The PDK used here is ASAP7 with modified .lib files: the timing, capacitance and power values were changed, while the .lef, .gds and wire RC files are unchanged. All results below are for the modified .lib, and differ from what the original PDK gives.

--- config.mk ---
export PLATFORM = asap7
export DESIGN_NAME = elastic_buffer_read_ctrl
export DESIGN_NICKNAME = d
export VERILOG_FILES = /design/src/rtl/eb_pkg.sv /design/src/rtl/gray2bin.sv /design/src/rtl/elastic_buffer_read_ctrl.sv
export SDC_FILE = /design/constraint.sdc
export NUM_CORES = 1
export LEC_CHECK = 0
export BUFFER_PORTS_ARGS = -buffer_cell BUFx2_ASAP7_75t_R
export CORE_MARGIN = 1.2
export CORE_UTILIZATION = 47
export CORNER = WC
export CTS_BUF_LIST = BUFx16f_ASAP7_75t_R
export CTS_CLUSTER_DIAMETER = 15
export DETAILED_ROUTE_END_ITERATION = 8
export GPL_ROUTABILITY_DRIVEN = 0
export PLACE_DENSITY = 0.78
export SYNTH_ARGS = -nofsm -noshare
export SYNTH_HDL_FRONTEND = slang
export SYNTH_HIERARCHICAL = 1
export SYNTH_MINIMUM_KEEP_SIZE = 0
export SYNTH_SLANG_ARGS = --single-unit
export WC_NLDM_LIB_FILES = /design/modified/asap7sc7p5t_AO_RVT_SS_nldm_211120.lib /design/modified/asap7sc7p5t_INVBUF_RVT_SS_nldm_220122.lib /design/modified/asap7sc7p5t_OA_RVT_SS_nldm_211120.lib /design/modified/asap7sc7p5t_SIMPLE_RVT_SS_nldm_211120.lib /design/modified/asap7sc7p5t_SEQ_RVT_SS_nldm_220123.lib
--- constraint.sdc ---
# times in ps, capacitances in fF
create_clock -name clk -period 1289 [get_ports clk]
set_input_delay 322.25 -clock clk [delete_from_list [all_inputs] [get_ports clk]]
set_output_delay 322.25 -clock clk [all_outputs]
set_load 2 [all_outputs]
--- src/rtl/eb_pkg.sv ---
// Purpose: shared types and default thresholds for the elastic buffer read side.
// Latency: n/a (types and constants only).
// Backpressure: n/a.
package eb_pkg;

  // Read-side controller states.
  typedef enum logic [1:0] {
    FILL   = 2'd0,
    RUN    = 2'd1,
    INSERT = 2'd2,
    DELETE = 2'd3
  } eb_state_e;

  localparam int unsigned EB_ADDR_W_DEF  = 4;
  localparam int unsigned EB_DATA_W_DEF  = 10;
  localparam int unsigned EB_FILL_TH_DEF = 8;
  localparam int unsigned EB_LOW_TH_DEF  = 6;
  localparam int unsigned EB_HIGH_TH_DEF = 10;

endpackage

--- src/rtl/gray2bin.sv ---
// Purpose: combinational Gray-code to binary converter.
// Latency: zero cycles (purely combinational).
// Backpressure: none.
// Ports: gray (W-bit Gray input), bin (W-bit binary output).
module gray2bin #(
  parameter int unsigned W = 5
) (
  input  logic [W-1:0] gray,
  output logic [W-1:0] bin
);

  // Each binary bit is the XOR of all Gray bits at or above it.
  for (genvar i = 0; i < W; i++) begin : g_bit
    assign bin[i] = ^(gray >> i);
  end

endmodule

--- src/rtl/elastic_buffer_read_ctrl.sv ---
// Purpose: read-side controller of a clock-compensating elastic buffer, inserting or
//          deleting one SKP symbol per SKP run to keep the fill level inside a window.
// Latency: rd_req to data_valid is 1 cycle in RUN, 2 cycles through INSERT.
// Backpressure: consumer pulls with rd_req; rd_req=0 holds the pointer and state.
// Ports: clk/rst (sync, active-high); gray_counter_write_sync (synced write ptr);
//        rd_data_in/is_skp_in (memory word at rd_addr); rd_req; rd_addr;
//        gray_counter_read; data_out/data_valid; skp_added/skp_removed/underflow/
//        overflow pulses; level; err_cnt {overflow[15:8], underflow[7:0]}.
// Optional: define EB_ERR_STATS_EN to enable the saturating error counters.
module elastic_buffer_read_ctrl
  import eb_pkg::*;
#(
  parameter int unsigned ADDR_W  = EB_ADDR_W_DEF,
  parameter int unsigned DATA_W  = EB_DATA_W_DEF,
  parameter int unsigned FILL_TH = EB_FILL_TH_DEF,
  parameter int unsigned LOW_TH  = EB_LOW_TH_DEF,
  parameter int unsigned HIGH_TH = EB_HIGH_TH_DEF
) (
  input  logic              clk,
  input  logic              rst,
  input  logic [ADDR_W:0]   gray_counter_write_sync,
  input  logic [DATA_W-1:0] rd_data_in,
  input  logic              is_skp_in,
  input  logic              rd_req,
  output logic [ADDR_W-1:0] rd_addr,
  output logic [ADDR_W:0]   gray_counter_read,
  output logic [DATA_W-1:0] data_out,
  output logic              data_valid,
  output logic              skp_added,
  output logic              skp_removed,
  output logic              underflow,
  output logic              overflow,
  output logic [ADDR_W:0]   level,
  output logic [15:0]       err_cnt
);

  localparam logic [ADDR_W:0] DEPTH_L   = {1'b1, {ADDR_W{1'b0}}};
  localparam logic [ADDR_W:0] FILL_TH_L = FILL_TH[ADDR_W:0];
  localparam logic [ADDR_W:0] LOW_TH_L  = LOW_TH[ADDR_W:0];
  localparam logic [ADDR_W:0] HIGH_TH_L = HIGH_TH[ADDR_W:0];
  localparam logic [ADDR_W:0] ONE_L     = {{ADDR_W{1'b0}}, 1'b1};

  eb_state_e         state_q, state_d;
  logic [ADDR_W:0]   rd_bin_q, rd_bin_d;
  logic [ADDR_W:0]   wr_bin;
  logic              adj_done_q, adj_done_d;
  logic [DATA_W-1:0] data_d;
  logic              valid_d, added_d, removed_d, udf_d, ovf_d;
  logic              empty, full;

  gray2bin #(.W(ADDR_W + 1)) u_wr_g2b (
    .gray (gray_counter_write_sync),
    .bin  (wr_bin)
  );

  // Pointers carry one extra wrap bit, so the modular difference is the occupancy.
  assign level   = wr_bin - rd_bin_q;
  assign empty   = (level == '0);
  assign full    = (level == DEPTH_L);
  assign ovf_d   = full | (level > DEPTH_L);
  assign rd_addr = rd_bin_q[ADDR_W-1:0];

  always_comb begin
    state_d    = state_q;
    rd_bin_d   = rd_bin_q;
    adj_done_d = adj_done_q;
    data_d     = data_out;
    valid_d    = 1'b0;
    added_d    = 1'b0;
    removed_d  = 1'b0;
    udf_d      = 1'b0;
    case (state_q)
      FILL: begin
        if (level >= FILL_TH_L) state_d = RUN;
      end
      RUN: begin
        if (rd_req) begin
          if (empty) begin
            udf_d   = 1'b1;
            state_d = FILL;
          end else if (is_skp_in && !adj_done_q && (level < LOW_TH_L)) begin
            state_d = INSERT;
          end else if (is_skp_in && !adj_done_q && (level > HIGH_TH_L)) begin
            state_d = DELETE;
          end else begin
            data_d   = rd_data_in;
            valid_d  = 1'b1;
            rd_bin_d = rd_bin_q + ONE_L;
            // A non-SKP symbol ends the SKP run and re-arms adjustment.
            if (!is_skp_in) adj_done_d = 1'b0;
          end
        end
      end
      INSERT: begin
        // Emit the head SKP but leave it in place: RUN will read it again.
        data_d     = rd_data_in;
        valid_d    = 1'b1;
        added_d    = 1'b1;
        adj_done_d = 1'b1;
        state_d    = RUN;
      end
      DELETE: begin
        rd_bin_d   = rd_bin_q + ONE_L;
        removed_d  = 1'b1;
        adj_done_d = 1'b1;
        state_d    = RUN;
      end
      default: state_d = FILL;
    endcase
  end

  always_ff @(posedge clk) begin
    if (rst) begin
      state_q           <= FILL;
      rd_bin_q          <= '0;
      gray_counter_read <= '0;
      adj_done_q        <= 1'b0;
      data_out          <= '0;
      data_valid        <= 1'b0;
      skp_added         <= 1'b0;
      skp_removed       <= 1'b0;
      underflow         <= 1'b0;
      overflow          <= 1'b0;
    end else begin
      state_q           <= state_d;
      rd_bin_q          <= rd_bin_d;
      gray_counter_read <= rd_bin_d ^ (rd_bin_d >> 1);
      adj_done_q        <= adj_done_d;
      data_out          <= data_d;
      data_valid        <= valid_d;
      skp_added         <= added_d;
      skp_removed       <= removed_d;
      underflow         <= udf_d;
      overflow          <= ovf_d;
    end
  end

`ifdef EB_ERR_STATS_EN
  logic [7:0] ovf_cnt, udf_cnt;

  // Counters step on the same edge that raises the matching pulse.
  always_ff @(posedge clk) begin
    if (rst) begin
      ovf_cnt <= '0;
      udf_cnt <= '0;
    end else begin
      if (ovf_d && (ovf_cnt != 8'hFF)) ovf_cnt <= ovf_cnt + 8'd1;
      if (udf_d && (udf_cnt != 8'hFF)) udf_cnt <= udf_cnt + 8'd1;
    end
  end

  assign err_cnt = {ovf_cnt, udf_cnt};
`else
  assign err_cnt = '0;
`endif

endmodule

--- asap7_excerpts/config.mk ---
# From asap7/config.mk (excerpt)
# A value set with ?= is a default, which the design's own settings replace.
export DONT_USE_CELLS          = *x1p*_ASAP7* *xp*_ASAP7*
export DONT_USE_CELLS          += SDF* ICG*
export IO_PLACER_H             ?= M4
export IO_PLACER_V             ?= M5
export MIN_ROUTING_LAYER       ?= M2
export MIN_CLK_ROUTING_LAYER   ?= M4
export MAX_ROUTING_LAYER       ?= M7
--- asap7_excerpts/tech.lef ---
# From asap7/lef/asap7_tech_1x_201209.lef (excerpt)
LAYER M2
  TYPE ROUTING ;
  DIRECTION HORIZONTAL ;
  WIDTH 0.018 ;
  PITCH 0.045 0.036 ;
END M2
LAYER M3
  TYPE ROUTING ;
  DIRECTION VERTICAL ;
  PITCH 0.036 ;
  WIDTH 0.018 ;
END M3
LAYER M4
  TYPE ROUTING ;
  DIRECTION HORIZONTAL ;
  PITCH 0.048 ;
  WIDTH 0.024 ;
END M4
LAYER M5
  TYPE ROUTING ;
  DIRECTION VERTICAL ;
  PITCH 0.048 ;
  WIDTH 0.024 ;
END M5
LAYER M6
  TYPE ROUTING ;
  DIRECTION HORIZONTAL ;
  PITCH 0.064 ;
  WIDTH 0.032 ;
END M6
LAYER M7
  TYPE ROUTING ;
  DIRECTION VERTICAL ;
  PITCH 0.064 ;
  WIDTH 0.032 ;
  TYPE ROUTING ;
  DIRECTION VERTICAL ;
END M7
# From asap7/lef/asap7sc7p5t_28_R_1x_220121a.lef (excerpt)
SITE asap7sc7p5t
  CLASS CORE ;
  SIZE 0.054 BY 0.270 ;
END asap7sc7p5t
--- asap7_excerpts/setRC.tcl ---
# From asap7/setRC.tcl (excerpt)
# kohm/um and fF/um, for estimates until the routed wires are extracted.
set_layer_rc -layer M2 -resistance 4.62311E-02 -capacitance 1.84542E-01
set_layer_rc -layer M3 -resistance 3.63251E-02 -capacitance 1.53955E-01
set_layer_rc -layer M4 -resistance 2.03083E-02 -capacitance 1.89434E-01
set_layer_rc -layer M5 -resistance 1.93005E-02 -capacitance 1.71593E-01
set_layer_rc -layer M6 -resistance 1.18619E-02 -capacitance 1.76146E-01
set_layer_rc -layer M7 -resistance 1.25311E-02 -capacitance 1.47030E-01
set_wire_rc -signal -resistance 3.23151E-02 -capacitance 1.73323E-01
set_wire_rc -clock -resistance 5.13971E-02 -capacitance 1.44549E-01
--- asap7_excerpts/modified/cells.lib ---
/* modified .lib: these are not the original PDK's values */
/* Excerpt of the modified library that the flow read. It holds, for a selection of cell families,
   the type with the most total area after synthesis (run 1). Some cells of the worst setup path
   after layout (run 1) are included. Delay tables are given for some arcs of that path, cut to the
   rows and columns near its slews and loads. Of an arc's conditions, only those that set its delay
   on the path are kept. Further tables are examples, with their first few index points only. All
   files have the units and conditions of the first. Other cells, attributes and tables are omitted.
   */
/* /design/modified/asap7sc7p5t_AO_RVT_SS_nldm_211120.lib (modified) */
library (asap7sc7p5t_AO_RVT_SS_nldm_211120) {
  delay_model : table_lookup;
  capacitive_load_unit (1,ff);
  leakage_power_unit : "1pW";
  time_unit : "1ps";
  voltage_unit : "1V";
  nom_voltage : 0.63;
  lu_table_template (delay_template_7x7_x1) {
    variable_1 : input_net_transition;
    variable_2 : total_output_net_capacitance;
  }
  cell (AO211x2_ASAP7_75t_R) {
    area : 0.23328;
    leakage_power () {
      value : 3443.89;
    }
    pin (Y) {
      direction : output;
      function : "(A1 * A2) + (B) + (C)";
      timing () {
        related_pin : "A1";
        timing_sense : positive_unate;
        timing_type : combinational;
        cell_rise (delay_template_7x7_x1) {
          index_1 ("5, 10, 20");
          index_2 ("1.44, 2.88");
          values ( \
            "52.3159, 60.6641", \
            "54.2334, 62.577", \
            "58.3929, 66.7292" \
          );
        }
      }
    }
    pin (A1) {
      direction : input;
      capacitance : 1.06287;
    }
    pin (A2) {
      direction : input;
      capacitance : 1.00041;
    }
    pin (B) {
      direction : input;
      capacitance : 0.967683;
    }
    pin (C) {
      direction : input;
      capacitance : 1.01774;
    }
  }
}
/* /design/modified/asap7sc7p5t_INVBUF_RVT_SS_nldm_220122.lib (modified) */
library (asap7sc7p5t_INVBUF_RVT_SS_nldm_211120) {
  lu_table_template (delay_template_7x7_x1) {
    variable_1 : input_net_transition;
    variable_2 : total_output_net_capacitance;
  }
  power_lut_template (power_template_7x7_x1) {
    variable_1 : input_transition_time;
    variable_2 : total_output_net_capacitance;
  }
  cell (BUFx2_ASAP7_75t_R) {
    area : 0.0729;
    leakage_power () {
      value : 2677.98;
    }
    pin (Y) {
      direction : output;
      function : "A";
      internal_power () {
        related_pin : "A";
        rise_power (power_template_7x7_x1) {
          index_1 ("5, 10, 20");
          index_2 ("1.44, 2.88");
          values ( \
            "0.12461, 0.130286", \
            "0.122887, 0.128373", \
            "0.119097, 0.123745" \
          );
        }
      }
    }
    pin (A) {
      direction : input;
      capacitance : 0.511565;
    }
  }
  cell (BUFx3_ASAP7_75t_R) {
    area : 0.08748;
    pin (Y) {
      direction : output;
      function : "A";
      timing () {
        related_pin : "A";
        timing_sense : positive_unate;
        timing_type : combinational;
        cell_rise (delay_template_7x7_x1) {
          index_1 ("40, 80, 160");
          index_2 ("1.44, 2.88");
          values ( \
            "49.7574, 55.3096", \
            "64.0191, 69.8003", \
            "83.8328, 90.1942" \
          );
        }
      }
    }
    pin (A) {
      direction : input;
      capacitance : 0.593584;
    }
  }
  cell (INVx1_ASAP7_75t_R) {
    area : 0.04374;
    leakage_power () {
      value : 954.663;
    }
    pin (Y) {
      direction : output;
      function : "!A";
      timing () {
        related_pin : "A";
        timing_sense : negative_unate;
        timing_type : combinational;
        cell_rise (delay_template_7x7_x1) {
          index_1 ("5, 10");
          index_2 ("0.72, 1.44, 2.88");
          values ( \
            "9.83667, 14.4771, 23.6399", \
            "11.5884, 16.2608, 25.4342" \
          );
        }
      }
    }
    pin (A) {
      direction : input;
      capacitance : 0.746608;
    }
  }
}
/* /design/modified/asap7sc7p5t_OA_RVT_SS_nldm_211120.lib (modified) */
library (asap7sc7p5t_OA_RVT_SS_nldm_211120) {
  lu_table_template (delay_template_7x7_x1) {
    variable_1 : input_net_transition;
    variable_2 : total_output_net_capacitance;
  }
  power_lut_template (power_template_7x7_x1) {
    variable_1 : input_transition_time;
    variable_2 : total_output_net_capacitance;
  }
  cell (OA211x2_ASAP7_75t_R) {
    area : 0.11664;
    leakage_power () {
      value : 2177.38;
    }
    pin (Y) {
      direction : output;
      function : "(A1 * B * C) + (A2 * B * C)";
      timing () {
        related_pin : "B";
        timing_sense : positive_unate;
        timing_type : combinational;
        when : "(A1 * A2 * C)";
        cell_fall (delay_template_7x7_x1) {
          index_1 ("20, 40");
          index_2 ("1.44, 2.88, 5.76, 11.52, 23.04");
          values ( \
            "58.1472, 64.4321, 74.2968, 90.7013, 120.261", \
            "65.2419, 71.5225, 81.4349, 97.827, 127.403" \
          );
        }
      }
      timing () {
        related_pin : "B";
        timing_sense : positive_unate;
        timing_type : combinational;
        when : "(A1 * !A2 * C)";
        cell_fall (delay_template_7x7_x1) {
          index_1 ("20, 40");
          index_2 ("1.44, 2.88, 5.76, 11.52");
          values ( \
            "57.9391, 64.4344, 74.6287, 91.3355", \
            "65.0753, 71.559, 81.7259, 98.4658" \
          );
        }
      }
      internal_power () {
        related_pin : "C";
        when : "(!A1 * A2 * B)";
        rise_power (power_template_7x7_x1) {
          index_1 ("5, 10");
          index_2 ("1.44, 2.88, 5.76");
          values ( \
            "0.224958, 0.230853, 0.239235", \
            "0.223901, 0.229813, 0.238273" \
          );
        }
      }
    }
    pin (A1) {
      direction : input;
      capacitance : 0.502295;
    }
    pin (A2) {
      direction : input;
      capacitance : 0.534357;
    }
    pin (B) {
      direction : input;
      capacitance : 0.405086;
    }
    pin (C) {
      direction : input;
      capacitance : 0.416423;
    }
  }
}
/* /design/modified/asap7sc7p5t_SIMPLE_RVT_SS_nldm_211120.lib (modified) */
library (asap7sc7p5t_SIMPLE_RVT_SS_nldm_211120) {
  lu_table_template (delay_template_7x7_x1) {
    variable_1 : input_net_transition;
    variable_2 : total_output_net_capacitance;
  }
  cell (AND2x2_ASAP7_75t_R) {
    area : 0.08748;
    leakage_power () {
      value : 2597.23;
    }
    pin (Y) {
      direction : output;
      function : "(A * B)";
    }
    pin (A) {
      direction : input;
      capacitance : 0.393796;
    }
    pin (B) {
      direction : input;
      capacitance : 0.431541;
    }
  }
  cell (AND2x4_ASAP7_75t_R) {
    area : 0.1458;
    pin (Y) {
      direction : output;
      function : "(A * B)";
      timing () {
        related_pin : "B";
        timing_sense : positive_unate;
        timing_type : combinational;
        cell_rise (delay_template_7x7_x1) {
          index_1 ("20, 40");
          index_2 ("2.88, 5.76");
          values ( \
            "44.3908, 52.236", \
            "53.0159, 60.8458" \
          );
        }
      }
    }
    pin (A) {
      direction : input;
      capacitance : 0.838475;
    }
    pin (B) {
      direction : input;
      capacitance : 0.805088;
    }
  }
  cell (FAx1_ASAP7_75t_R) {
    area : 0.20412;
    leakage_power () {
      value : 3276.44;
    }
    pin (CON) {
      direction : output;
      function : "(!A * !B) + (!A * !CI) + (!B * !CI)";
      timing () {
        related_pin : "CI";
        timing_sense : negative_unate;
        timing_type : combinational;
        when : "(!A * B)";
        cell_rise (delay_template_7x7_x1) {
          index_1 ("40, 80, 160");
          index_2 ("0.72, 1.44, 2.88");
          values ( \
            "39.6854, 49.4421, 69.0416", \
            "50.9591, 62.548, 81.9386", \
            "65.4029, 80.6645, 106.323" \
          );
        }
      }
    }
    pin (SN) {
      direction : output;
      function : "(A * B * !CI) + (A * !B * CI) + (!A * B * CI) + (!A * !B * !CI)";
    }
    pin (A) {
      direction : input;
      capacitance : 1.88319;
    }
    pin (B) {
      direction : input;
      capacitance : 2.06054;
    }
    pin (CI) {
      direction : input;
      capacitance : 1.56363;
    }
  }
  cell (NAND2x1_ASAP7_75t_R) {
    area : 0.08748;
    leakage_power () {
      value : 1172.88;
    }
    pin (Y) {
      direction : output;
      function : "(!A) + (!B)";
      timing () {
        related_pin : "A";
        timing_sense : negative_unate;
        timing_type : combinational;
        cell_rise (delay_template_7x7_x1) {
          index_1 ("5, 10, 20");
          index_2 ("0.72, 1.44, 2.88");
          values ( \
            "12.9827, 17.0994, 25.1592", \
            "14.4088, 18.5608, 26.6541", \
            "17.4771, 21.6039, 29.6974" \
          );
        }
      }
    }
    pin (A) {
      direction : input;
      capacitance : 1.00814;
    }
    pin (B) {
      direction : input;
      capacitance : 1.00764;
    }
  }
  cell (NOR2x1_ASAP7_75t_R) {
    area : 0.08748;
    leakage_power () {
      value : 1420.16;
    }
    pin (Y) {
      direction : output;
      function : "(!A * !B)";
      timing () {
        related_pin : "B";
        timing_sense : negative_unate;
        timing_type : combinational;
        cell_fall (delay_template_7x7_x1) {
          index_1 ("40, 80");
          index_2 ("1.44, 2.88");
          values ( \
            "38.7026, 50.8945", \
            "52.8311, 69.5622" \
          );
        }
      }
    }
    pin (A) {
      direction : input;
      capacitance : 1.10944;
    }
    pin (B) {
      direction : input;
      capacitance : 1.12767;
    }
  }
  cell (OR3x1_ASAP7_75t_R) {
    area : 0.08748;
    leakage_power () {
      value : 1285.86;
    }
    pin (Y) {
      direction : output;
      function : "(A) + (B) + (C)";
    }
    pin (A) {
      direction : input;
      capacitance : 0.532704;
    }
    pin (B) {
      direction : input;
      capacitance : 0.495576;
    }
    pin (C) {
      direction : input;
      capacitance : 0.496081;
    }
  }
  cell (OR4x1_ASAP7_75t_R) {
    area : 0.10206;
    pin (Y) {
      direction : output;
      function : "(A) + (B) + (C) + (D)";
      timing () {
        related_pin : "B";
        timing_sense : positive_unate;
        timing_type : combinational;
        cell_fall (delay_template_7x7_x1) {
          index_1 ("20, 40, 80, 160");
          index_2 ("0.72, 1.44, 2.88");
          values ( \
            "75.3698, 83.8442, 97.3629", \
            "80.73, 89.1883, 102.739", \
            "91.1938, 99.8518, 113.546", \
            "106.573, 115.438, 129.714" \
          );
        }
      }
    }
    pin (A) {
      direction : input;
      capacitance : 0.537368;
    }
    pin (B) {
      direction : input;
      capacitance : 0.494584;
    }
    pin (C) {
      direction : input;
      capacitance : 0.490677;
    }
    pin (D) {
      direction : input;
      capacitance : 0.509198;
    }
  }
  cell (TIELOx1_ASAP7_75t_R) {
    area : 0.04374;
    leakage_power () {
      value : 2.46685;
    }
    pin (L) {
      direction : output;
      function : "0";
    }
  }
  cell (XNOR2x2_ASAP7_75t_R) {
    area : 0.16038;
    leakage_power () {
      value : 2492.77;
    }
    pin (Y) {
      direction : output;
      function : "(A * B) + (!A * !B)";
      timing () {
        related_pin : "A";
        timing_sense : negative_unate;
        timing_type : combinational;
        when : "!B";
        cell_rise (delay_template_7x7_x1) {
          index_1 ("20, 40");
          index_2 ("1.44, 2.88");
          values ( \
            "72.4665, 80.4971", \
            "79.4287, 87.4548" \
          );
        }
      }
    }
    pin (A) {
      direction : input;
      capacitance : 1.11872;
    }
    pin (B) {
      direction : input;
      capacitance : 1.0649;
    }
  }
}
/* /design/modified/asap7sc7p5t_SEQ_RVT_SS_nldm_220123.lib (modified) */
library (asap7sc7p5t_SEQ_RVT_SS_nldm_220123) {
  lu_table_template (delay_template_7x7) {
    variable_1 : input_net_transition;
    variable_2 : total_output_net_capacitance;
  }
  power_lut_template (passive_power_template_7x1) {
    variable_1 : input_transition_time;
  }
  cell (DFFHQNx1_ASAP7_75t_R) {
    area : 0.2916;
    leakage_power () {
      value : 4344.57;
    }
    pin (QN) {
      direction : output;
      function : "IQN";
      timing () {
        related_pin : "CLK";
        timing_sense : non_unate;
        timing_type : rising_edge;
        cell_rise (delay_template_7x7) {
          index_1 ("5, 10");
          index_2 ("0.72, 1.44");
          values ( \
            "70.2714, 78.0654", \
            "72.1145, 79.9032" \
          );
        }
      }
    }
    pin (CLK) {
      direction : input;
      capacitance : 0.509167;
      internal_power () {
        when : "(!D * !QN)";
        fall_power (passive_power_template_7x1) {
          index_1 ("5, 10, 20");
          values ( \
            "0.410685, 0.408771, 0.405043" \
          );
        }
      }
    }
    pin (D) {
      direction : input;
      capacitance : 0.598188;
    }
    ff (IQN,IQNN) {
      clocked_on : "CLK";
      next_state : "!D";
    }
  }
}
The following results are with the modified .lib, not the original.
* Cells and area after synthesis (run 1), for the excerpt's cell types
** Cells by type
- DFFHQNx1 :: count 27, area 7.873 sq um
- OA211x2 :: count 17, area 1.983 sq um
- BUFx2 :: count 22, area 1.604 sq um
- INVx1 :: count 35, area 1.531 sq um
- NAND2x1 :: count 15, area 1.312 sq um
- NOR2x1 :: count 11, area 0.962 sq um
- XNOR2x2 :: count 6, area 0.962 sq um
- AND2x2 :: count 9, area 0.787 sq um
- OR3x1 :: count 9, area 0.787 sq um
- AO211x2 :: count 2, area 0.467 sq um
- AND2x4 :: count 2, area 0.292 sq um
- BUFx3 :: count 3, area 0.262 sq um
- FAx1 :: count 1, area 0.204 sq um
- OR4x1 :: count 2, area 0.204 sq um
- TIELOx1 :: count 1, area 0.044 sq um
- other types (26) :: count 49, area 6.342 sq um
- total :: count 211, area 25.617 sq um

* Cell delays on the worst setup path of the routed design (run 1)
Extracted parasitics: loads include the wires, and delays are computed at the effective capacitance, not at the whole load.
** Launch
- Path type :: input -> register
- Arrival at the input port :: 322.2 ps
** Arc by arc
- BUFx12f :: pins A to Y, edge in and out fall to fall, wire delay to the input 0.3 ps, input slew 0.9 ps, load capacitance 2.35 fF, arc delay 29.6 ps, output arrival 352.1 ps
- XOR2x1 :: pins A to Y, edge in and out fall to fall, wire delay to the input 0.2 ps, input slew 14.1 ps, load capacitance 1.35 fF, arc delay 60.7 ps, output arrival 413.0 ps
- XNOR2x2 :: pins A to Y, edge in and out fall to rise, wire delay to the input 0.2 ps, input slew 32.4 ps, load capacitance 2.36 fF, arc delay 81.8 ps, output arrival 495.0 ps
- XOR2x1 :: pins A to Y, edge in and out rise to rise, wire delay to the input 0.1 ps, input slew 40.9 ps, load capacitance 1.77 fF, arc delay 66.7 ps, output arrival 561.9 ps
- NOR2x1 :: pins B to Y, edge in and out rise to fall, wire delay to the input 0.1 ps, input slew 60.5 ps, load capacitance 1.59 fF, arc delay 47.4 ps, output arrival 609.4 ps
- FAx1 :: pins CI to CON, edge in and out fall to rise, wire delay to the input 0.1 ps, input slew 80.8 ps, load capacitance 1.39 fF, arc delay 61.9 ps, output arrival 671.4 ps
- BUFx3 :: pins A to Y, edge in and out rise to rise, wire delay to the input 0.1 ps, input slew 85.0 ps, load capacitance 1.82 fF, arc delay 66.7 ps, output arrival 738.2 ps
- XNOR2x1 :: pins B to Y, edge in and out rise to rise, wire delay to the input 0.1 ps, input slew 26.6 ps, load capacitance 1.21 fF, arc delay 54.2 ps, output arrival 792.6 ps
- XNOR2x2 :: pins A to Y, edge in and out rise to fall, wire delay to the input 0.1 ps, input slew 59.9 ps, load capacitance 4.12 fF, arc delay 116.0 ps, output arrival 908.7 ps
- OR4x1 :: pins B to Y, edge in and out fall to fall, wire delay to the input 0.4 ps, input slew 52.7 ps, load capacitance 0.43 fF, arc delay 80.6 ps, output arrival 989.7 ps
- OA211x2 :: pins B to Y, edge in and out fall to fall, wire delay to the input 0.0 ps, input slew 26.0 ps, load capacitance 6.40 fF, arc delay 78.3 ps, output arrival 1068.1 ps
- OR5x1 :: pins E to Y, edge in and out fall to fall, wire delay to the input 0.6 ps, input slew 50.4 ps, load capacitance 0.45 fF, arc delay 101.1 ps, output arrival 1169.9 ps
- OA211x2 :: pins B to Y, edge in and out fall to fall, wire delay to the input 0.0 ps, input slew 31.3 ps, load capacitance 1.78 fF, arc delay 63.6 ps, output arrival 1233.4 ps
- XOR2x2 :: pins A to Y, edge in and out fall to rise, wire delay to the input 0.2 ps, input slew 26.3 ps, load capacitance 0.87 fF, arc delay 79.7 ps, output arrival 1313.3 ps
- AND2x4 :: pins B to Y, edge in and out rise to rise, wire delay to the input 0.1 ps, input slew 24.6 ps, load capacitance 0.65 fF, arc delay 40.3 ps, output arrival 1353.7 ps
** End of the path
- Arrival time :: 1353.7 ps
- Required time :: 1347.2 ps
- Path slack :: -6.6 ps

The following results are with the modified .lib, not the original.
==> impl_results.html, run 1 <==
<table>
<tr><th>Metric</th><th>Value</th></tr>
<tr><th colspan="2">Outcome</th></tr>
<tr><td>Status</td><td>finished with violations</td></tr>
<tr><td>Failing checks</td><td>negative setup slack</td></tr>
<tr><th colspan="2">Power and ir drop</th></tr>
<tr><td>Worst vdd rail ir drop</td><td>0.750 mV</td></tr>
<tr><td>P_sw</td><td>0.0204 mW</td></tr>
<tr><td>Reg power frac</td><td>32.7%</td></tr>
<tr><td>Internal Pwr Total</td><td>0.0440 mW</td></tr>
<tr><td>Clock Power Share</td><td>30.7%</td></tr>
<tr><td>Leakage power</td><td>517 nW</td></tr>
<tr><td>Pwr/cell area</td><td>2050 nW/µm²</td></tr>
<tr><td>Total chip power</td><td>0.0650 mW</td></tr>
<tr><td>Switching share of power</td><td>31.4%</td></tr>
<tr><td>Part of the total power dissipated in combinational logic</td><td>36.6%</td></tr>
<tr><th colspan="2">Final layout</th></tr>
<tr><td>Ratio of cells with drive above 1 in the final layout</td><td>47.0%</td></tr>
<tr><td>Post-route cell area</td><td>31.7 µm²</td></tr>
<tr><td>Filler cell count</td><td>302</td></tr>
<tr><td>Layout overhead on the synthesized area</td><td>23.6%</td></tr>
<tr><td>Post-route insts no fill</td><td>316</td></tr>
<tr><td>Count of antenna diodes in the layout</td><td>0</td></tr>
<tr><td>Count of nets after finishing</td><td>285</td></tr>
<tr><th colspan="2">Worst setup path</th></tr>
<tr><td>R2R Setup Slk</td><td>302 ps</td></tr>
<tr><td>Biggest cell delay along the critical path</td><td>116 ps</td></tr>
<tr><td>Reg2Reg Depth</td><td>11</td></tr>
<tr><td>Reg-to-reg critical path endpoint</td><td>gray_counter_read[1]$_SDFF_PP0_</td></tr>
<tr><td>Worst-path cell chain</td><td>BUFx12f &gt; XOR2x1 &gt; XNOR2x2 &gt; XOR2x1 &gt; NOR2x1 &gt; FAx1 &gt; BUFx3 &gt; XNOR2x1 &gt; XNOR2x2 &gt; OR4x1 &gt; OA211x2 &gt; OR5x1 &gt; OA211x2 &gt; XOR2x2 &gt; AND2x4</td></tr>
<tr><td>Crit path capture type</td><td>flop</td></tr>
<tr><td>Worst-path cell with the longest stage delay</td><td>XNOR2x2_ASAP7_75t_R</td></tr>
<tr><td>Data required time at the worst endpoint</td><td>1347 ps</td></tr>
<tr><td>R2R Path Start</td><td>rd_bin_q[0]$_SDFF_PP0_</td></tr>
<tr><td>Launching element type of the critical path</td><td>input port</td></tr>
<tr><td>CP max FO</td><td>7</td></tr>
<tr><td>Kind of critical path</td><td>in -&gt; reg</td></tr>
<tr><td>Critical path arrival</td><td>1354 ps</td></tr>
<tr><td>Sum of buffers and inverters on the critical path</td><td>2</td></tr>
<tr><td>Largest delay share family, worst path</td><td>XOR/XNOR gates</td></tr>
<tr><th colspan="2">Floorplan</th></tr>
<tr><td>Die height</td><td>9.78 µm</td></tr>
<tr><td>Die Area</td><td>95.7 µm²</td></tr>
<tr><td>Row Count</td><td>26</td></tr>
<tr><td>Initial core utilization</td><td>50.1%</td></tr>
<tr><td>Placeable core region</td><td>51.2 µm²</td></tr>
<tr><td>Horizontal die dimension</td><td>9.78 µm</td></tr>
<tr><td>Boundary pin count</td><td>64</td></tr>
<tr><th colspan="2">Logic synthesis</th></tr>
<tr><td>Share of synthesized area occupied by flip-flops and latches</td><td>30.7%</td></tr>
<tr><td>Most instantiated flip-flop cell in the synthesis netlist</td><td>DFFHQNx1_ASAP7_75t_R</td></tr>
<tr><td>Number of warnings reported in the yosys synthesis log</td><td>33</td></tr>
<tr><td>Area of the mapped netlist</td><td>25.6 µm²</td></tr>
<tr><td>Area share of the leading cell type in the synthesized netlist</td><td>30.7%</td></tr>
<tr><td>Library cell with the largest summed area after synthesis</td><td>DFFHQNx1_ASAP7_75t_R</td></tr>
<tr><td>Most frequently used cell type in the post-synthesis netlist</td><td>INVx1_ASAP7_75t_R</td></tr>
<tr><td>Top cells by area in the synthesized netlist</td><td>DFFHQNx1_ASAP7_75t_R (31%), OA211x2_ASAP7_75t_R (7.7%), BUFx2_ASAP7_75t_R (6.3%)</td></tr>
<tr><td>Avg Inst Size Synth</td><td>0.121 µm²</td></tr>
<tr><td>Fraction of registers with async set or reset after synthesis</td><td>0%</td></tr>
<tr><td>Number of distinct standard cells referenced by the synthesized netlist</td><td>41</td></tr>
<tr><td>Most common library cells after synthesis</td><td>INVx1_ASAP7_75t_R (35), DFFHQNx1_ASAP7_75t_R (27), BUFx2_ASAP7_75t_R (22)</td></tr>
<tr><td>Number of register bits inferred by synthesis</td><td>27</td></tr>
<tr><td>Post-synthesis instance total</td><td>211</td></tr>
<tr><th colspan="2">Timing</th></tr>
<tr><td>Fmax</td><td>772 MHz</td></tr>
<tr><td>Post-Route Setup TNS</td><td>-9.26 ps</td></tr>
<tr><td>Final setup slack of the worst path</td><td>-6.56 ps</td></tr>
<tr><td>Final setup viols</td><td>2</td></tr>
<tr><td>Tcrit/Tclk final</td><td>101%</td></tr>
<tr><td>Pin slew with the least headroom to its limit</td><td>209 ps</td></tr>
<tr><td>RSZ-0062 raised after global routing</td><td>true</td></tr>
<tr><td>Final critical-path required period</td><td>1296 ps</td></tr>
<tr><td>Hold Vio Cnt, Final</td><td>0</td></tr>
<tr><td>Max-Slew Margin vs Limit</td><td>34.8%</td></tr>
<tr><td>Slew Limit Fails</td><td>0</td></tr>
<tr><td>Final worst clock skew</td><td>5.25 ps</td></tr>
<tr><th colspan="2">Clock network</th></tr>
<tr><td>CTS max path bufs</td><td>2</td></tr>
<tr><td>Count of clock tree sinks</td><td>27</td></tr>
<tr><td>Clock root buffer master</td><td>BUFx16f_ASAP7_75t_R</td></tr>
<tr><td>Clock latency on the worst-skew pair</td><td>81 ps</td></tr>
<tr><td>Clk slew on worst S/H paths</td><td>30 ps</td></tr>
<tr><td>Number of buffers created by CTS</td><td>3</td></tr>
<tr><td>H-tree depth reported by CTS</td><td>1</td></tr>
<tr><td>CTS tree</td><td>built</td></tr>
<tr><th colspan="2">Global route</th></tr>
<tr><td>Global-route wire length before repair</td><td>735 µm</td></tr>
<tr><td>Largest net degree at the start of global routing</td><td>22</td></tr>
<tr><td>Global routing usage summed across all routing layers</td><td>5.71%</td></tr>
<tr><td>Total global routing overflow</td><td>0</td></tr>
<tr><td>Number of global-route vias before repair</td><td>1728</td></tr>
<tr><th colspan="2">Drt</th></tr>
<tr><td>Drt first pass iters</td><td>3</td></tr>
<tr><td>Detailed-route vias per instance</td><td>5.65</td></tr>
<tr><td>WL per Instance</td><td>1.44 µm</td></tr>
<tr><td>Routed Antenna Nets</td><td>0</td></tr>
<tr><td>Remaining routing DRC violations</td><td>0</td></tr>
<tr><td>Routed WL</td><td>454 µm</td></tr>
<tr><td>Violation count after the first detailed-routing iteration</td><td>40</td></tr>
<tr><td>Total number of vias</td><td>1786</td></tr>
<tr><th colspan="2">Placed design</th></tr>
<tr><td>Cell Count Post-Placement</td><td>309</td></tr>
<tr><td>Number of buffers inserted by port buffering</td><td>47</td></tr>
<tr><td>Post-DP Area</td><td>29.6 µm²</td></tr>
<tr><td>Hpwl dp</td><td>353 µm</td></tr>
<tr><td>Dpl ws</td><td>-81.1 ps</td></tr>
<tr><th colspan="2">Min path</th></tr>
<tr><td>Worst Min Path Start</td><td>adj_done_q$_SDFFE_PP0P_</td></tr>
<tr><td>Worst min path class</td><td>reg -&gt; reg</td></tr>
<tr><td>Cell depth of the worst min-delay path</td><td>2</td></tr>
<tr><td>End point of the most critical hold path</td><td>adj_done_q$_SDFFE_PP0P_</td></tr>
<tr><th colspan="2">Job</th></tr>
<tr><td>Max capacitance violation total</td><td>0</td></tr>
</table>
worst max-delay path by stage:
stage,startpoint,end,slack [ps],depth (start not counted)
4_1_cts,gray_counter_write_sync[2],gray_counter_read[1]$_SDFF_PP0_,-10,15
5_1_grt,gray_counter_write_sync[4],level[4],-36,12
2_1_floorplan,gray_counter_write_sync[4],gray_counter_read[1]$_SDFF_PP0_,-112,14
3_3_place_gp,gray_counter_write_sync[2],gray_counter_read[1]$_SDFF_PP0_,-77,14
3_5_place_dp,gray_counter_write_sync[4],gray_counter_read[1]$_SDFF_PP0_,-81,14
6_report,gray_counter_write_sync[2],gray_counter_read[1]$_SDFF_PP0_,-7,15
per-stage QoR:
stage	hold WS [ps]	utilization, %
after floorplan	119	-
after global placement	125	57.9
after detailed placement	125	57.9
after CTS	127	61.7
after global routing	131	61.9
final	126	61.9
state kept, by name, summed over array words and instances, names as in the netlist:
register and flops:
skp_added 1, gray_counter_read 5, skp_removed 1, adj_done_q 1, rd_bin_q 4, underflow 1
overflow 1, state_q 2, data_valid 1, data_out 10
tightest hold or removal path: stages (launching register included):
cell	delay, ps
DFFHQNx1_ASAP7_75t_R	88
OA21x2_ASAP7_75t_R	40
NOR2x1_ASAP7_75t_R	20
cell type report:
class                   instances  area (µm²)  share of cell area, %
clock inverters                 1       0.102                  0.322
multi-input cells             115        13.3                   41.9
tie cells                      16       0.700                   2.21
repair buffers                 66        5.64                   17.8
flip-flops and latches         27        7.87                   24.9
inverters                      36        1.62                   5.11
clock buffers                   3       0.962                   3.04
well taps                      52        1.52                   4.79
power by group through the flow:
stage          clock network [mW]  registers, mW  logic, mW
4_1_cts                    0.0201         0.0213     0.0236
6_report                   0.0200         0.0213     0.0238
5_1_grt                    0.0208         0.0214     0.0249
2_1_floorplan                   0         0.0212     0.0198
3_5_place_dp                    0         0.0219     0.0228
3_3_place_gp                    0         0.0219     0.0227
cell families (layout without fill, tap and decap cells):
logic type,after synthesis,in the layout,synth area share [%]
compound gates,36,36,17.9
xor+xnor,15,15,9.73
fa+ha+maj,2,2,1.31
buf+inv,68,106,17.4
flops,27,27,30.7
other cells,1,16,0.171
simple gates,62,62,22.7
cells in the final DEF, fill, tap and decap left out, types with 3 or more instances in the layout:
cell,synthesis,routed
AND2x2_ASAP7_75t_R,9,9
AND3x1_ASAP7_75t_R,5,4
AO21x1_ASAP7_75t_R,3,3
BUFx12f_ASAP7_75t_R,0,3
BUFx16f_ASAP7_75t_R,0,3
BUFx2_ASAP7_75t_R,22,57
BUFx3_ASAP7_75t_R,3,3
BUFx6f_ASAP7_75t_R,4,3
DFFHQNx1_ASAP7_75t_R,27,27
INVx1_ASAP7_75t_R,35,35
NAND2x1_ASAP7_75t_R,15,15
NOR2x1_ASAP7_75t_R,11,11
OA211x2_ASAP7_75t_R,17,17
OA21x2_ASAP7_75t_R,4,4
OR3x1_ASAP7_75t_R,9,9
TIELOx1_ASAP7_75t_R,1,16
XNOR2x1_ASAP7_75t_R,4,4
XNOR2x2_ASAP7_75t_R,6,6
XOR2x2_ASAP7_75t_R,3,3
timing repair:
item / 4_1_cts / 5_1_grt
pin swaps: 13 / 2
hold buffers: 0 / 0
setup buffers: 3 / 0
resized for setup: 19 / 2
setup endpoints to repair: 1 / 17
metal layers:
metal | wire length [µm] | track usage, % | up-vias | share of wire (%)
M7 | 0 | 0 | - | 0
M6 | 0 | 0 | 0 | 0
M5 | 33 | 3.15 | 0 | 7.3
M4 | 34 | 2.25 | 40 | 7.5
M3 | 211 | 11.0 | 95 | 46
M2 | 174 | 11.5 | 916 | 38
M1 | - | - | 735 | -
(Power assumes the default switching activity.)
==> run 2: changes to the inputs <==
Settings changed: CORE_ASPECT_RATIO set to 1.1, CTS_CLUSTER_SIZE set to 20.
The following results are with the modified .lib, not the original.
==> impl_results.html, run 2 (same netlist as run 1, synthesis figures left out) <==
<table>
<tr><th>Metric</th><th>Value</th></tr>
<tr><th colspan="2">Worst setup path</th></tr>
<tr><td>CP max FO</td><td>3</td></tr>
<tr><td>R2R Path Start</td><td>rd_bin_q[0]$_SDFF_PP0_</td></tr>
<tr><td>Largest delay share family, worst path</td><td>XOR/XNOR gates</td></tr>
<tr><td>Worst-path cell with the longest stage delay</td><td>XNOR2x2_ASAP7_75t_R</td></tr>
<tr><td>Launching element type of the critical path</td><td>input port</td></tr>
<tr><td>Number of cells on the critical path</td><td>12</td></tr>
<tr><td>Worst-path cell chain</td><td>BUFx12f &gt; XOR2x1 &gt; XNOR2x2 &gt; XOR2x1 &gt; NOR2x1 &gt; FAx1 &gt; BUFx3 &gt; MAJx2 &gt; AOI211x1 &gt; NOR2x1 &gt; INVx1 &gt; BUFx3</td></tr>
<tr><td>Biggest cell delay along the critical path</td><td>82 ps</td></tr>
<tr><td>Critical path arrival</td><td>970 ps</td></tr>
<tr><td>Reg-to-reg critical path endpoint</td><td>gray_counter_read[1]$_SDFF_PP0_</td></tr>
<tr><td>Kind of critical path</td><td>in -&gt; out</td></tr>
<tr><td>Reg2Reg Depth</td><td>11</td></tr>
<tr><td>Sum of buffers and inverters on the critical path</td><td>4</td></tr>
<tr><td>Crit path capture type</td><td>primary output</td></tr>
<tr><td>R2R Setup Slk</td><td>313 ps</td></tr>
<tr><td>Data required time at the worst endpoint</td><td>967 ps</td></tr>
<tr><th colspan="2">Floorplan</th></tr>
<tr><td>Die Area</td><td>95.7 µm²</td></tr>
<tr><td>Initial core utilization</td><td>48.6%</td></tr>
<tr><td>Die height</td><td>10.1 µm</td></tr>
<tr><td>Horizontal die dimension</td><td>9.44 µm</td></tr>
<tr><td>Boundary pin count</td><td>64</td></tr>
<tr><td>Placeable core region</td><td>52.7 µm²</td></tr>
<tr><td>Row Count</td><td>28</td></tr>
<tr><th colspan="2">Placed design</th></tr>
<tr><td>Number of buffers inserted by port buffering</td><td>47</td></tr>
<tr><td>Cell Count Post-Placement</td><td>314</td></tr>
<tr><td>Hpwl dp</td><td>348 µm</td></tr>
<tr><td>Dpl ws</td><td>-73.4 ps</td></tr>
<tr><th colspan="2">Timing</th></tr>
<tr><td>WHS</td><td>126 ps</td></tr>
<tr><td>RSZ-0062 raised after global routing</td><td>true</td></tr>
<tr><td>Tcrit/Tclk final</td><td>100%</td></tr>
<tr><td>Fmax</td><td>774 MHz</td></tr>
<tr><td>Max-Slew Margin vs Limit</td><td>35.9%</td></tr>
<tr><td>Post-Route Setup TNS</td><td>-4.23 ps</td></tr>
<tr><td>Final worst clock skew</td><td>3.85 ps</td></tr>
<tr><td>Slew Limit Fails</td><td>0</td></tr>
<tr><td>Pin slew with the least headroom to its limit</td><td>205 ps</td></tr>
<tr><td>Final setup viols</td><td>2</td></tr>
<tr><td>Final setup slack of the worst path</td><td>-2.83 ps</td></tr>
<tr><td>Final critical-path required period</td><td>1292 ps</td></tr>
<tr><td>Hold Vio Cnt, Final</td><td>0</td></tr>
<tr><th colspan="2">Drt</th></tr>
<tr><td>WL per Instance</td><td>1.36 µm</td></tr>
<tr><td>Detailed-route vias per instance</td><td>5.39</td></tr>
<tr><td>Total number of vias</td><td>1737</td></tr>
<tr><td>Violation count after the first detailed-routing iteration</td><td>28</td></tr>
<tr><td>Routed WL</td><td>437 µm</td></tr>
<tr><td>Remaining routing DRC violations</td><td>0</td></tr>
<tr><td>Routed Antenna Nets</td><td>0</td></tr>
<tr><td>Drt first pass iters</td><td>3</td></tr>
<tr><th colspan="2">Clock network</th></tr>
<tr><td>H-tree depth reported by CTS</td><td>1</td></tr>
<tr><td>Clk slew on worst S/H paths</td><td>26 ps</td></tr>
<tr><td>Clock root buffer master</td><td>BUFx16f_ASAP7_75t_R</td></tr>
<tr><td>Count of clock tree sinks</td><td>27</td></tr>
<tr><td>Clock latency on the worst-skew pair</td><td>79 ps</td></tr>
<tr><td>CTS max path bufs</td><td>2</td></tr>
<tr><td>Number of buffers created by CTS</td><td>3</td></tr>
<tr><td>CTS tree</td><td>built</td></tr>
<tr><th colspan="2">Global route</th></tr>
<tr><td>Global-route wire length before repair</td><td>701 µm</td></tr>
<tr><td>Largest net degree at the start of global routing</td><td>21</td></tr>
<tr><td>Global routing usage summed across all routing layers</td><td>5.67%</td></tr>
<tr><td>Number of global-route vias before repair</td><td>1644</td></tr>
<tr><td>Total global routing overflow</td><td>0</td></tr>
<tr><th colspan="2">Power and ir drop</th></tr>
<tr><td>Pwr/cell area</td><td>2020 nW/µm²</td></tr>
<tr><td>Leakage power</td><td>519 nW</td></tr>
<tr><td>Worst vdd rail ir drop</td><td>0.630 mV</td></tr>
<tr><td>Total chip power</td><td>0.0646 mW</td></tr>
<tr><th colspan="2">Final layout</th></tr>
<tr><td>Most frequent cells in the layout</td><td>BUFx2_ASAP7_75t_R (58), INVx1_ASAP7_75t_R (35), DFFHQNx1_ASAP7_75t_R (27)</td></tr>
<tr><td>Filler cell count</td><td>289</td></tr>
<tr><td>Most common cell after layout, fill and taps aside</td><td>BUFx2_ASAP7_75t_R</td></tr>
<tr><td>Number of flip-flops in the largest register</td><td>10</td></tr>
<tr><td>Count of antenna diodes in the layout</td><td>0</td></tr>
<tr><td>Count of nets after finishing</td><td>287</td></tr>
<tr><td>Registers with the most flip-flops</td><td>data_out (10), gray_counter_read (5), rd_bin_q (4)</td></tr>
<tr><td>Ratio of cells with drive above 1 in the final layout</td><td>47.0%</td></tr>
<tr><td>Post-route insts no fill</td><td>322</td></tr>
<tr><td>Layout overhead on the synthesized area</td><td>24.6%</td></tr>
<tr><td>Most flops, register</td><td>data_out</td></tr>
<tr><th colspan="2">Outcome</th></tr>
<tr><td>Status</td><td>finished with violations</td></tr>
<tr><td>Failing checks</td><td>negative setup slack</td></tr>
<tr><th colspan="2">Min path</th></tr>
<tr><td>End point of the most critical hold path</td><td>data_out[4]$_SDFFE_PP0P_</td></tr>
<tr><td>Worst min path class</td><td>reg -&gt; reg</td></tr>
<tr><td>Worst Min Path Start</td><td>data_out[4]$_SDFFE_PP0P_</td></tr>
<tr><td>Cell depth of the worst min-delay path</td><td>2</td></tr>
<tr><th colspan="2">Job</th></tr>
<tr><td>Max capacitance violation total</td><td>0</td></tr>
</table>
run 2: cell types whose count changed in the layout (fill, tap and decap cells not counted), sizes merged:
cell  before  now
BUF       69   71
run 2: stage by stage:
step / utilization (%) / cell area (µm²)
after floorplan: - / 26.4
after CTS: 60.6 / 31.9
final: 60.6 / 31.9
after detailed placement: 56.6 / 29.8
after global routing: 60.6 / 31.9
after global placement: 56.6 / 29.8
run 2: worst max path at each step:
stage | from | end | slack, ps
6_report | gray_counter_write_sync[2] | level[4] | -3
5_1_grt | gray_counter_write_sync[2] | level[4] | -41
4_1_cts | gray_counter_write_sync[4] | level[4] | -4
3_5_place_dp | gray_counter_write_sync[2] | gray_counter_read[1]$_SDFF_PP0_ | -73
3_3_place_gp | gray_counter_write_sync[2] | gray_counter_read[1]$_SDFF_PP0_ | -64
2_1_floorplan | gray_counter_write_sync[4] | gray_counter_read[1]$_SDFF_PP0_ | -112
run 2: repair_timing:
item / CTS / global route
pin swaps: 12 / 1
hold buffers: 0 / 0
setup endpoints to repair: 1 / 16
setup buffers: 4 / 0
gates resized for setup: 20 / 0
run 2: per-layer routing:
| layer | up-vias | track usage [%] | wire length (µm) | share of wire (%) |
|---|---|---|---|---|
| M1 | 740 | - | - | - |
| M2 | 865 | 11.1 | 160 | 37 |
| M3 | 99 | 11.1 | 203 | 46 |
| M4 | 33 | 2.15 | 38 | 8.7 |
| M5 | 0 | 3.41 | 34 | 7.8 |
| M6 | 0 | 0 | 0 | 0 |
| M7 | - | 0 | 0 | 0 |
run 2: layout make-up:
cell class                 count  area (µm²)  share of cell area [%]
tie                           16       0.700                    2.19
timing repair buffer          68        5.80                    18.2
clock buffer                   3       0.962                    3.02
inverter                      36        1.62                    5.07
multi-input combinational    115        13.2                    41.5
tap                           56        1.63                    5.12
clock inverter                 1      0.0875                   0.274
sequential                    27        7.87                    24.7
run 2: tightest hold or removal path: cells and delay by family (launching register included):
family / cells / cell delay, ps
and+or+nand+nor: 1 / 13
AOI/OAI and AO/OA: 1 / 52
DFF: 1 / 82
run 2: power breakdown:
group	internal (mW)	switching, mW
Combinational	0.0126	0.0109
Clock	0.0118	0.00763
Sequential	0.0197	0.00146
==> run 3: changes to the inputs <==
Settings changed: PLACE_DENSITY 0.78 to unset, PLACE_DENSITY_LB_ADDON set to 0.1.
The following results are with the modified .lib, not the original.
==> impl_results.html, run 3 (same netlist as run 1, synthesis figures left out) <==
<table>
<tr><th>Metric</th><th>Value</th></tr>
<tr><th colspan="2">Drt</th></tr>
<tr><td>WL per Instance</td><td>1.36 µm</td></tr>
<tr><td>Routed Antenna Nets</td><td>0</td></tr>
<tr><td>Detailed-route vias per instance</td><td>5.44</td></tr>
<tr><td>M2 layer wirelength in the final routing</td><td>173 µm</td></tr>
<tr><td>Routed WL</td><td>440 µm</td></tr>
<tr><td>Violation count after the first detailed-routing iteration</td><td>23</td></tr>
<tr><td>Length of routed M4 wiring</td><td>39 µm</td></tr>
<tr><td>Remaining routing DRC violations</td><td>0</td></tr>
<tr><td>Total number of vias</td><td>1757</td></tr>
<tr><td>Routed wire length on M3</td><td>191 µm</td></tr>
<tr><td>Drt first pass iters</td><td>2</td></tr>
<tr><td>Top Layer Used</td><td>M5</td></tr>
<tr><th colspan="2">Global route</th></tr>
<tr><td>Global-route wire length before repair</td><td>723 µm</td></tr>
<tr><td>Global routing usage summed across all routing layers</td><td>5.88%</td></tr>
<tr><td>Largest net degree at the start of global routing</td><td>21</td></tr>
<tr><td>Total global routing overflow</td><td>0</td></tr>
<tr><td>Number of global-route vias before repair</td><td>1699</td></tr>
<tr><th colspan="2">Worst setup path</th></tr>
<tr><td>Kind of critical path</td><td>in -&gt; reg</td></tr>
<tr><td>CP max FO</td><td>6</td></tr>
<tr><td>Sum of buffers and inverters on the critical path</td><td>2</td></tr>
<tr><td>Critical path arrival</td><td>1350 ps</td></tr>
<tr><td>Data required time at the worst endpoint</td><td>1347 ps</td></tr>
<tr><td>Launching element type of the critical path</td><td>input port</td></tr>
<tr><td>Worst-path cell with the longest stage delay</td><td>XNOR2x2_ASAP7_75t_R</td></tr>
<tr><td>Biggest cell delay along the critical path</td><td>112 ps</td></tr>
<tr><td>Largest delay share family, worst path</td><td>XOR/XNOR gates</td></tr>
<tr><td>Crit path capture type</td><td>flop</td></tr>
<tr><td>Worst-path cell chain</td><td>BUFx12f &gt; XOR2x1 &gt; XNOR2x2 &gt; XOR2x1 &gt; NOR2x1 &gt; FAx1 &gt; BUFx3 &gt; XNOR2x1 &gt; XNOR2x2 &gt; OR4x1 &gt; OA211x2 &gt; OR5x1 &gt; OA211x2 &gt; XOR2x2 &gt; AND2x4</td></tr>
<tr><th colspan="2">Power and ir drop</th></tr>
<tr><td>Reg power frac</td><td>32.6%</td></tr>
<tr><td>Leakage power</td><td>521 nW</td></tr>
<tr><td>P_sw</td><td>0.0203 mW</td></tr>
<tr><td>Pwr/cell area</td><td>2030 nW/µm²</td></tr>
<tr><td>Switching share of power</td><td>31.2%</td></tr>
<tr><td>Part of the total power dissipated in combinational logic</td><td>36.8%</td></tr>
<tr><td>Worst vdd rail ir drop</td><td>0.690 mV</td></tr>
<tr><td>Clock Power Share</td><td>30.5%</td></tr>
<tr><td>Internal Pwr Total</td><td>0.0443 mW</td></tr>
<tr><th colspan="2">Clock network</th></tr>
<tr><td>Count of clock tree sinks</td><td>27</td></tr>
<tr><td>H-tree depth reported by CTS</td><td>1</td></tr>
<tr><td>CTS max path bufs</td><td>2</td></tr>
<tr><td>Clock latency on the worst-skew pair</td><td>80 ps</td></tr>
<tr><td>Clk slew on worst S/H paths</td><td>28 ps</td></tr>
<tr><td>Clock root buffer master</td><td>BUFx16f_ASAP7_75t_R</td></tr>
<tr><td>Post-CTS Hold Fix Bufs</td><td>0</td></tr>
<tr><td>CTS tree</td><td>built</td></tr>
<tr><td>Number of buffers created by CTS</td><td>3</td></tr>
<tr><th colspan="2">Timing</th></tr>
<tr><td>RSZ-0062 raised after global routing</td><td>true</td></tr>
<tr><td>Hold Vio Cnt, Final</td><td>0</td></tr>
<tr><td>Tcrit/Tclk final</td><td>100%</td></tr>
<tr><td>Final setup slack of the worst path</td><td>-2.98 ps</td></tr>
<tr><td>Post-Route Setup TNS</td><td>-2.98 ps</td></tr>
<tr><td>Fmax</td><td>774 MHz</td></tr>
<tr><td>Max-Slew Margin vs Limit</td><td>34.9%</td></tr>
<tr><td>Pin slew with the least headroom to its limit</td><td>208 ps</td></tr>
<tr><td>Slew Limit Fails</td><td>0</td></tr>
<tr><td>Final setup viols</td><td>1</td></tr>
<tr><td>Final critical-path required period</td><td>1292 ps</td></tr>
<tr><td>Final worst clock skew</td><td>4.15 ps</td></tr>
<tr><th colspan="2">Final layout</th></tr>
<tr><td>Number of flip-flops in the largest register</td><td>10</td></tr>
<tr><td>Most flops, register</td><td>data_out</td></tr>
<tr><td>Registers with the most flip-flops</td><td>data_out (10), gray_counter_read (5), rd_bin_q (4)</td></tr>
<tr><td>Layout overhead on the synthesized area</td><td>25.0%</td></tr>
<tr><td>Fraction of the core area covered by cells at the end of the flow</td><td>60.8%</td></tr>
<tr><td>Count of nets after finishing</td><td>288</td></tr>
<tr><td>Most frequent cells in the layout</td><td>BUFx2_ASAP7_75t_R (59), INVx1_ASAP7_75t_R (35), DFFHQNx1_ASAP7_75t_R (27)</td></tr>
<tr><td>Ratio of cells with drive above 1 in the final layout</td><td>47.6%</td></tr>
<tr><td>Most common cell after layout, fill and taps aside</td><td>BUFx2_ASAP7_75t_R</td></tr>
<tr><td>Count of antenna diodes in the layout</td><td>0</td></tr>
<tr><th colspan="2">Floorplan</th></tr>
<tr><td>Die Area</td><td>95.7 µm²</td></tr>
<tr><td>Die height</td><td>10.1 µm</td></tr>
<tr><td>Horizontal die dimension</td><td>9.44 µm</td></tr>
<tr><td>Placeable core region</td><td>52.7 µm²</td></tr>
<tr><td>Initial core utilization</td><td>48.6%</td></tr>
<tr><td>Row Count</td><td>28</td></tr>
<tr><td>Boundary pin count</td><td>64</td></tr>
<tr><th colspan="2">Placed design</th></tr>
<tr><td>Number of buffers inserted by port buffering</td><td>47</td></tr>
<tr><td>Dpl ws</td><td>-78.2 ps</td></tr>
<tr><td>Hpwl dp</td><td>354 µm</td></tr>
<tr><th colspan="2">Outcome</th></tr>
<tr><td>Failing checks</td><td>negative setup slack</td></tr>
<tr><td>Status</td><td>finished with violations</td></tr>
<tr><th colspan="2">Min path</th></tr>
<tr><td>Worst min path class</td><td>reg -&gt; reg</td></tr>
<tr><th colspan="2">Job</th></tr>
<tr><td>Max capacitance violation total</td><td>0</td></tr>
</table>
run 3: cell types whose count changed in the layout (fill, tap and decap cells not counted):
cell / delta
INVx4_ASAP7_75t_R: -1
AND3x1_ASAP7_75t_R: -1
BUFx2_ASAP7_75t_R: +1
AND3x2_ASAP7_75t_R: +1
INVx5_ASAP7_75t_R: +1
run 3: path summary, 6_finish.rpt:
path | startpoint | to | slack, ps | cells past startpoint
worst max-delay path | gray_counter_write_sync[2] | gray_counter_read[1]$_SDFF_PP0_ | -3 | 15
worst min-delay path | adj_done_q$_SDFFE_PP0P_ | adj_done_q$_SDFFE_PP0P_ | 125 | 2
worst max register to register | rd_bin_q[0]$_SDFF_PP0_ | gray_counter_read[1]$_SDFF_PP0_ | 303 | 11
worst min register to register | adj_done_q$_SDFFE_PP0P_ | adj_done_q$_SDFFE_PP0P_ | 125 | 2
run 3: power by group through the flow:
| stage | sequential, mW | clock, mW | combinational, mW |
|---|---|---|---|
| 4_1_cts | 0.0213 | 0.0201 | 0.0240 |
| 5_1_grt | 0.0214 | 0.0209 | 0.0252 |
| 6_report | 0.0213 | 0.0199 | 0.0240 |
| 3_5_place_dp | 0.0219 | 0 | 0.0231 |
| 2_1_floorplan | 0.0212 | 0 | 0.0198 |
| 3_3_place_gp | 0.0219 | 0 | 0.0231 |
run 3: metrics by stage:
step / hold WS [ps] / power [mW] / cell area, µm² / std cells
2_1_floorplan: 119 / 0.0410 / 26.4 / 226
3_3_place_gp: 124 / 0.0450 / 30.0 / 316
3_5_place_dp: 124 / 0.0450 / 30.0 / 316
4_1_cts: 125 / 0.0654 / 31.8 / 323
5_1_grt: 130 / 0.0675 / 32.0 / 323
6_report: 125 / 0.0651 / 32.0 / 323
run 3: per-layer routing:
metal	vias up	GRT usage, %
M1	742	-
M2	874	11.9
M3	102	11.1
M4	39	2.07
M5	0	3.82
M6	0	0
M7	-	0
run 3: area by class of cell:
cell class / count / area, µm²
clock buffers: 3 / 0.962
well taps: 56 / 1.63
flip-flops and latches: 27 / 7.87
fillers: 308 / 20.6
repair buffers: 69 / 5.88
tie cells: 16 / 0.700
multi-input cells: 115 / 13.3
inverters: 36 / 1.62
clock inverters: 1 / 0.102
run 3: worst reg2reg max path: stages (launching register included):
cell and delay (ps):
DFFHQNx1_ASAP7_75t_R 143, NOR2x1_ASAP7_75t_R 83, FAx1_ASAP7_75t_R 64, BUFx3_ASAP7_75t_R 68, XNOR2x1_ASAP7_75t_R 55, XNOR2x2_ASAP7_75t_R 112
OR4x1_ASAP7_75t_R 81, OA211x2_ASAP7_75t_R 76, OR5x1_ASAP7_75t_R 102, OA211x2_ASAP7_75t_R 64, XOR2x2_ASAP7_75t_R 80, AND2x4_ASAP7_75t_R 40
run 3: timing repair:
item / 4_1_cts / 5_1_grt
gates resized for setup: 18 / 3
setup endpoints to repair: 1 / 17
pin swaps: 12 / 5
gates cloned: 0 / 0
setup buffers: 3 / 0
